## config.mk

```make
export PLATFORM = ihp-sg13g2
export DESIGN_NAME = ice_wait_flerr_ctl
export DESIGN_NICKNAME = d
export VERILOG_FILES = /design/src/rtl/ice_wait_flerr_ctl.sv
export SDC_FILE = /design/constraint.sdc
export NUM_CORES = 1
export LEC_CHECK = 0
export BUFFER_PORTS_ARGS = -buffer_cell sg13g2_buf_4
export CELL_PAD_IN_SITES_DETAIL_PLACEMENT = 0
export CELL_PAD_IN_SITES_GLOBAL_PLACEMENT = 1
export CORE_AREA = 25 25 88 91
export DETAILED_ROUTE_END_ITERATION = 10
export DIE_AREA = 0 0 113 116
export GPL_TIMING_DRIVEN = 0
export PLACE_DENSITY = 0.56
export SYNTH_ARGS = -nofsm -noshare
export SYNTH_HDL_FRONTEND = slang
export SYNTH_SLANG_ARGS = --single-unit
export TNS_END_PERCENT = 50
```

## constraint.sdc

```tcl
create_clock -name CLK30MHZ_GB -period 1.1 [get_ports CLK30MHZ_GB]
set_input_delay 0.22 -clock CLK30MHZ_GB [delete_from_list [all_inputs] [get_ports CLK30MHZ_GB]]
set_output_delay 0.22 -clock CLK30MHZ_GB [all_outputs]
set_load 0.03 [all_outputs]
```

## src/rtl/ice_wait_flerr_ctl.sv

```systemverilog
// ice_wait_flerr_ctl: combines the ICE wait requests into one CPU wait, with an
// optional wait-timeout FSM, a stretched status-LED wait indication, and a
// sticky flash-error flag that snapshots the error sources.
// Build option: define ICE_WAIT_TIMEOUT_EN to add the timeout FSM, the timeout
// counter and the WAITTO flag. Without it WAITOR is the plain OR of WAITREQ and
// WAITTO is tied low.
module ice_wait_flerr_ctl #(
   parameter int NWAIT  = 2,
   parameter int NFLERR = 2,
   parameter int TOW    = 16,
   parameter int STRW   = 4
) (
   input  logic              CLK30MHZ_GB,
   input  logic              ICERESET,
   input  logic [NWAIT-1:0]  WAITREQ,
   input  logic [TOW-1:0]    TOLIMIT,
   output logic              WAITOR,
   output logic              WAITTO,
   input  logic              WAITTO_CLR,
   output logic              ELEDWAIT_B,
   input  logic [NFLERR-1:0] FLERR_IN,
   output logic              ICEFLERR,
   output logic              FLERR_STK,
   output logic [NFLERR-1:0] FLERR_SRC,
   input  logic              FLERR_CLR
);

   logic              w_raw_wait;
   logic              w_flerr_cap;
   logic              w_led_on;
   logic [STRW-1:0]   r_str_cnt;
   logic              r_flerr_stk;
   logic [NFLERR-1:0] r_flerr_src;

   assign w_raw_wait = |WAITREQ;
   assign ICEFLERR   = |FLERR_IN;

`ifdef ICE_WAIT_TIMEOUT_EN
   localparam logic [1:0] ST_IDLE    = 2'd0;
   localparam logic [1:0] ST_WAITING = 2'd1;
   localparam logic [1:0] ST_RELEASE = 2'd2;

   localparam logic [TOW-1:0] TO_ONE = {{(TOW-1){1'b0}}, 1'b1};
   localparam logic [TOW-1:0] TO_MAX = {TOW{1'b1}};

   logic [1:0]     r_state;
   logic [TOW-1:0] r_to_cnt;
   logic           r_waitto;
   logic           w_to_hit;

   // Timeout fires only while still waiting; a zero limit means "never".
   // The limit is read live, so lowering it to 0 cancels a pending timeout.
   assign w_to_hit = (r_state == ST_WAITING) && w_raw_wait &&
                     (TOLIMIT != '0) && (r_to_cnt == TOLIMIT);

   // Wait FSM and timeout counter; RELEASE hides the wait from the CPU until
   // every requester has dropped its request.
   always_ff @(posedge CLK30MHZ_GB or posedge ICERESET) begin
      if (ICERESET) begin
         r_state  <= ST_IDLE;
         r_to_cnt <= '0;
      end else begin
         case (r_state)
            ST_IDLE: begin
               if (w_raw_wait) begin
                  r_state  <= ST_WAITING;
                  r_to_cnt <= TO_ONE;
               end
            end
            ST_WAITING: begin
               if (!w_raw_wait) begin
                  r_state  <= ST_IDLE;
                  r_to_cnt <= '0;
               end else if (w_to_hit) begin
                  r_state  <= ST_RELEASE;
                  r_to_cnt <= '0;
               end else if (r_to_cnt != TO_MAX) begin
                  r_to_cnt <= r_to_cnt + TO_ONE;
               end
            end
            ST_RELEASE: begin
               r_to_cnt <= '0;
               if (!w_raw_wait) begin
                  r_state <= ST_IDLE;
               end
            end
            default: begin
               r_state  <= ST_IDLE;
               r_to_cnt <= '0;
            end
         endcase
      end
   end

   // Sticky timeout flag; a set in the same cycle as a clear takes priority.
   always_ff @(posedge CLK30MHZ_GB or posedge ICERESET) begin
      if (ICERESET) begin
         r_waitto <= 1'b0;
      end else if (w_to_hit) begin
         r_waitto <= 1'b1;
      end else if (WAITTO_CLR) begin
         r_waitto <= 1'b0;
      end
   end

   assign WAITOR = w_raw_wait && (r_state != ST_RELEASE);
   assign WAITTO = r_waitto;
`else
   logic w_unused_timeout;

   // Timeout inputs have no function in this build.
   assign w_unused_timeout = ^{TOLIMIT, WAITTO_CLR};
   assign WAITOR           = w_raw_wait;
   assign WAITTO           = 1'b0;
`endif

   // LED stretch: reload to all-ones while any wait is active, then count down
   // so the LED stays on for 2**STRW-1 cycles after the wait ends.
   always_ff @(posedge CLK30MHZ_GB or posedge ICERESET) begin
      if (ICERESET) begin
         r_str_cnt <= '0;
      end else if (w_raw_wait) begin
         r_str_cnt <= '1;
      end else if (r_str_cnt != '0) begin
         r_str_cnt <= r_str_cnt - {{(STRW-1){1'b0}}, 1'b1};
      end
   end

   // Reset gates the live wait term so the LED is dark while in reset.
   assign w_led_on   = (w_raw_wait && !ICERESET) || (r_str_cnt != '0);
   assign ELEDWAIT_B = !w_led_on;

   // Capture on the first error, or on an error coinciding with a clear, so
   // the snapshot always reflects the error that re-armed the flag.
   assign w_flerr_cap = ICEFLERR && (!r_flerr_stk || FLERR_CLR);

   // Sticky flash-error flag and source snapshot.
   always_ff @(posedge CLK30MHZ_GB or posedge ICERESET) begin
      if (ICERESET) begin
         r_flerr_stk <= 1'b0;
         r_flerr_src <= '0;
      end else if (w_flerr_cap) begin
         r_flerr_stk <= 1'b1;
         r_flerr_src <= FLERR_IN;
      end else if (FLERR_CLR) begin
         r_flerr_stk <= 1'b0;
         r_flerr_src <= '0;
      end
   end

   assign FLERR_STK = r_flerr_stk;
   assign FLERR_SRC = r_flerr_src;

endmodule

```

==> results of run 1 <==
-- power by group --
part           switching, uW  internal, uW
logic                   32.0          31.2
registers               5.41           335
clock network           56.6          56.5
-- per-stage QoR --
step	instances	setup WS, ns	area (sq um)
4_1_cts	53	0.03256	807.4
5_1_grt	53	0.01888	820.1
3_5_place_dp	49	0.1299	774.7
2_1_floorplan	37	0.1078	600.6
6_report	53	0.1063	820.1
3_3_place_gp	49	0.1374	774.7
-- routing by layer --
metal	part of all wire, %	wire length, um	global-route usage (%)	up-vias
Metal5	0	0	0	-
Metal4	0	0	0	0
Metal3	50	613	2.800	0
Metal2	50	606	2.918	112
Metal1	-	-	-	158
-- worst max-delay path, cell delays in order (launching register included) --
cell and delay, ns:
dfrbpq_2 0.20, or2_2 0.15, nor4_2 0.13, buf_4 0.14
-- sequential cells by signal, summed over array words and instances, names as in the netlist --
register / count
FLERR_STK: 1
FLERR_SRC: 2
r_str_cnt: 4
-- area by class of cell --
type | instances | area share (%)
multi-input combinational | 26 | 29.65
tie | 1 | 0.8850
clock inverter | 1 | 0.6637
timing repair buffer | 12 | 21.24
buffer | 1 | 0.8850
clock buffer | 3 | 3.319
inverter | 2 | 1.327
sequential | 7 | 42.04
-- worst max path at each step --
stage	from	to	slack (ns)	depth (start not counted)
4_1_cts	r_str_cnt[0]$_DFFE_PP0P_	ELEDWAIT_B	0.03	3
2_1_floorplan	WAITREQ[0]	ELEDWAIT_B	0.11	3
3_3_place_gp	WAITREQ[0]	ELEDWAIT_B	0.14	5
6_report	r_str_cnt[0]$_DFFE_PP0P_	ELEDWAIT_B	0.11	3
5_1_grt	r_str_cnt[1]$_DFFE_PP0P_	ELEDWAIT_B	0.02	3
3_5_place_dp	WAITREQ[0]	ELEDWAIT_B	0.13	5
-- logic make-up (layout without fill, tap and decap cells) --
group,after synthesis,count (layout),synth area share [%]
buf+inv,3,19,3.021
other cells,1,1,1.208
flops,7,7,57.10
simple gates,21,21,31.12
compound gates,5,5,7.553
-- synthesized netlist by cell type --
cell type  n  share of area [%]
nand3_1    2                3.0
nor3_1     1                1.5
nor4_1     1                1.8
nor2_1     2                2.4
or2_1      1                1.5
or2_2      1                1.8
nand2_1    5                6.0
dfrbpq_1   7                 57
o21ai_1    5                7.6
nor2_2     1                1.8
nand2b_1   4                6.0
inv_1      2                1.8
nor2b_1    2                3.0
tielo      1                1.2
nand3b_1   1                2.1
buf_1      1                1.2
-- what timing repair did --
item / CTS / global route
hold endpoints to repair: 0 / 0
setup endpoints to repair: 0 / 1
setup buffers: 0 / 0
gates resized for setup: 0 / 2
==> impl_results.md, run 1 <==
* Status: complete, no violations
* Worst hold path class: in2reg
* Worst Path Arrival at 0.77 ns
* Setup Skew at ~0.0035 ns
* # diodes at 0
* DRT iter0 DRCs at 23
* VDD IR max at 3.279 mV
* Clk sinks at 7
* Area Growth Syn to Fin at 36.56%
* Initial antenna violation count at 0
* Setup total negative slack at 0 ns
* Post-Syn Area at ~600 sq um
* Nets at just under 80
* Period minus WS final at about 0.99 ns
* H-tree levels at 1
* Inserted Clock Buffers at 3
* Routed wire length at around 1200 um
* Slew @ Worst Pin at about 0.18 ns
* WHS Path Cells at 3
* All-Layer GR Usage at approximately 1.4%
* Final setup vio count at 0
* Post-detailed-route count of antenna-violating nets at 0
* Clock-pin slew on the worst setup and hold paths at 0.05 ns
* Bufs on Longest Clock Path at 2
* Crit path required time at roughly 0.88 ns
* Reg-to-Reg Start: r_str_cnt[0]$_DFFE_PP0P_
* Overall power at 516.7 uW
* Commonest non-fill, non-tap cell in the layout: buf_4
* CTS tree: done
* PwrDens at 630.1 mW/mm^2
* WS Path Type: reg2out
* Routability cong. at approximately 0.50
* Root buffer cell: buf_2
* Io pins at 31
* Slew Limit Headroom at 92.83%
* Port Buf Inserts at 12
* CP Capture Type: primary output
* Cells after Synth at 37
* Post-layout util at roughly a fifth
* Largest net degree at the start of global routing at 8
* Die height at 116 um
* Final period util at 90.33%
* First-pass DRT Iterations at 4
* RSZ-0062 raised after global routing: no
* Cell Rows at 17
* Cts hold-fix bufs at 0
* Sequential element share of the synthesized area at a little under three fifths
* Flop2flop setup slack at ~0.48 ns
* LEAKAGE at between 0.2 and 0.25 uW
* Most frequent cells in the layout: 12 x buf_4, 6 x dfrbpq_1, 5 x nand2_1, 5 x o21ai_1, 4 x nand2b_1
* Share of cells above drive strength 1 at 35.85%
* Crit start category: register
* Global route overflow at 0
* Hold Vio Cnt, Final at 0
* Post-synthesis register bit count at 7
* Reg2reg end: r_str_cnt[3]$_DFFE_PP0P_
* Vias in the first global route at ~300
* Worst Hold Launch: FLERR_IN[1]
* Syn_nets at 61
* Core Area at 0.004010 sq mm
* First-pass GRT wire length at about 1900 um
* Routed vias at 270
* Hold endpoint: FLERR_SRC[1]$_DFFE_PP0P_
* Max Cap Violations at 0
* Routed len/inst at 23.00 um
* Die area at roughly 0.013 sq mm
* Crit Path Max Fanout at 4
* Fmax at 1006 MHz
* Drt drc at 0
* # Taps at 0
* Avg Inst Size Synth at between 15 and 20 sq um
* Number of max-fanout violations in the final report at 0
* Synth unique cells at 16
* Fill count at about 300
* Worst Hold Slack at ~0.23 ns
* Final Max Slew Viols at 0
* R2R cell count at 3
* FF/Latch Area at 344.7 sq um
* Vias per cell at slightly above 5
* Post-DP HPWL at between 1000 and 1500 um
* Starting Density at 14.98%
* Synthesis Warnings at 1
* Skew-Pair Late Insertion Delay at about 0.15 ns
* Die W at 113 um
* Multi-input gate area at 243.1 sq um
No activity file was read; power rests on OpenSTA's default activity.
==> run 2, diff against run 1 <==
- HOLD_SLACK_MARGIN: not set -> 0.15
- MAX_ROUTING_LAYER: not set -> Metal4
- PLACE_DENSITY: 0.56 -> not set
- PLACE_DENSITY_LB_ADDON: not set -> 0.1
==> run 2 against run 1 <==
Net effect:
- highest routed layer is now Metal4
- utilization barely moved
- non-clock buffer count unchanged
- critical path depth stayed put
- maximum frequency fell by 0.88%
- cell count is the same
- critical endpoint unchanged
- sequential power is essentially flat
- clock power is 4% higher
- global-route usage grew 0.69 points
- clock skew decreased by 0.0034 ns
- largest power group unchanged
- register-to-register slack barely moved
- sequential cell count unchanged
==> impl_results.md, run 2 (synthesis gave the netlist of run 1 again) <==
* PwrDens at around 630 mW/mm^2
* Post-route cell area at approximately 820 sq um
* Number of max-fanout violations in the final report at 0
* Area Growth Syn to Fin at 36.25%
* Flop2flop setup slack at about 0.47 ns
* Cts hold-fix bufs at 0
* Global route overflow at 0
* Bufs on Longest Clock Path at 2
* Final Max Slew Viols at 0
* Period minus WS final at between 1 and 1.5 ns
* Largest net degree at the start of global routing at 8
* CTS tree: done
* Placed cells at 49
* Hold Vio Cnt, Final at 0
* Setup total negative slack at 0 ns
* Routability cong. at 0.6032
* Most frequent cells in the layout: 12 x buf_4, 7 x dfrbpq_1, 5 x nand2_1, 5 x o21ai_1, 4 x nand2b_1
* WS Path Type: reg2out
* Overall power at about 520 uW
* Initial antenna violation count at 0
* Die area at roughly 0.013 sq mm
* Clk sinks at 7
* Routed wire length at approximately 1300 um
* Most flops, register: r_str_cnt
* Root buffer cell: buf_2
* First-pass DRT Iterations at 2
* Wire length on Metal2 at between 600 and 700 um
* Crit path required time at between 0.8 and 0.9 ns
* Skew-Pair Late Insertion Delay at 0.15 ns
* Crit path from: r_str_cnt[0]$_DFFE_PP0P_
* Core Area at roughly 0.0040 sq mm
* LEAKAGE at around 0.2 uW
* Reg2reg end: r_str_cnt[3]$_DFFE_PP0P_
* CP Capture Type: primary output
* Post-DP HPWL at 1039 um
* All-Layer GR Usage at roughly 2.1%
* Largest register FFs at 4
* Worst hold path class: in2reg
* Fill count at 301
* Worst Path Arrival at 0.78 ns
* Port Buf Inserts at 12
* First-pass GRT wire length at 2066 um
* Critical Path End: ELEDWAIT_B
* Inserted Clock Buffers at 3
* Cell Rows at 17
* Status: complete, no violations
* Final period util at between 90% and 100%
* Post-detailed-route count of antenna-violating nets at 0
* Routed len/inst at ~25 um
* Die W at between 100 and 150 um
* Starting Density at 14.98%
* Vias per cell at about 5.2
* Max Cap Violations at 0
* Routed wl Metal3 at 671 um
* Share of cells above drive strength 1 at roughly a third
* Routed vias at roughly 280
* Setup Skew at 0.00003896 ns
* # diodes at 0
* VDD IR max at 4.771 mV
* Metal4 Routed Length at roughly 15 um
* Reg-to-Reg Start: r_str_cnt[0]$_DFFE_PP0P_
* Final setup vio count at 0
* Nets at 78
* Non-Filler Instances at 53
* Io pins at 31
* Clock-pin slew on the worst setup and hold paths at around 0.050 ns
* Slew Limit Headroom at about 90%
* H-tree levels at 1
* Fmax at between 900 and 1000 MHz
* Slew @ Worst Pin at between 0.2 and 0.25 ns
* R2R cell count at 3
* Crit Path Max Fanout at 4
* RSZ-0062 raised after global routing: no
* Drt drc at 0
* Die height at between 100 and 150 um
* Vias in the first global route at around 310
* Setup Buffers After CTS at 0
* DRT iter0 DRCs at 12
* # Taps at 0
* Commonest non-fill, non-tap cell in the layout: buf_4
* DP Area at roughly 770 sq um
* Crit start category: register
run 2: cell count changes in the layout (fill, tap and decap cells not counted):
cell	previous run	this run
dfrbpq_2	1	0
dfrbpq_1	6	7
run 2: final cells by class:
| cell class | count | area (sq um) | area share [%] |
|---|---|---|---|
| Clock inverter | 1 | 5.443 | 0.6652 |
| Tie cell | 1 | 7.258 | 0.8869 |
| Buffer | 1 | 7.258 | 0.8869 |
| Sequential cell | 7 | 342.9 | 41.91 |
| Clock buffer | 3 | 27.22 | 3.326 |
| Multi-Input combinational cell | 26 | 243.1 | 29.71 |
| Inverter | 2 | 10.89 | 1.330 |
| Timing Repair Buffer | 12 | 174.2 | 21.29 |
run 2: critical path, stage by stage (launching register included):
cell,delay [ns]
dfrbpq_1,0.20
or2_2,0.16
nor4_2,0.13
buf_4,0.14
run 2: how the worst min path moves through the flow:
| stage | start | end | slack [ns] | cells after the start |
|---|---|---|---|---|
| after floorplan | r_str_cnt[0]$_DFFE_PP0P_ | r_str_cnt[0]$_DFFE_PP0P_ | 0.28 | 1 |
| after global placement | FLERR_SRC[0]$_DFFE_PP0P_ | FLERR_SRC[0]$_DFFE_PP0P_ | 0.30 | 2 |
| after detailed placement | FLERR_SRC[1]$_DFFE_PP0P_ | FLERR_SRC[1]$_DFFE_PP0P_ | 0.30 | 2 |
| after CTS | FLERR_IN[1] | FLERR_SRC[1]$_DFFE_PP0P_ | 0.23 | 3 |
| after global routing | FLERR_IN[1] | FLERR_SRC[1]$_DFFE_PP0P_ | 0.23 | 3 |
| final | FLERR_IN[1] | FLERR_SRC[1]$_DFFE_PP0P_ | 0.23 | 3 |
run 2: report_power, final:
group | switching, uW | total, uW | internal [uW]
combinational | 32.6 | 63.9 | 31.2
sequential | 5.17 | 339 | 334
clock | 60.0 | 117 | 56.6
run 2: repair_timing:
item | in CTS | in global routing
hold endpoints to repair | 0 | 0
setup endpoints to repair | 0 | 1
gates resized for setup | 0 | 1
run 2: stage by stage:
stage / setup WS, ns / hold slack [ns] / utilization, %
after floorplan: 0.1078 / 0.2823 / -
after global placement: 0.1318 / 0.3009 / 19.32
after detailed placement: 0.1413 / 0.2950 / 19.32
after CTS: 0.04902 / 0.2306 / 20.14
after global routing: 0.03369 / 0.2333 / 20.41
final: 0.09754 / 0.2325 / 20.41
run 2: per-layer routing:
metal   vias up  global-route usage (%)  share of wire (%)
Metal2      117                   3.270                 49
Metal4        0                       0                1.1
Metal1      155                       -                  -
Metal5        -                       -                  0
Metal3        4                   2.912                 50
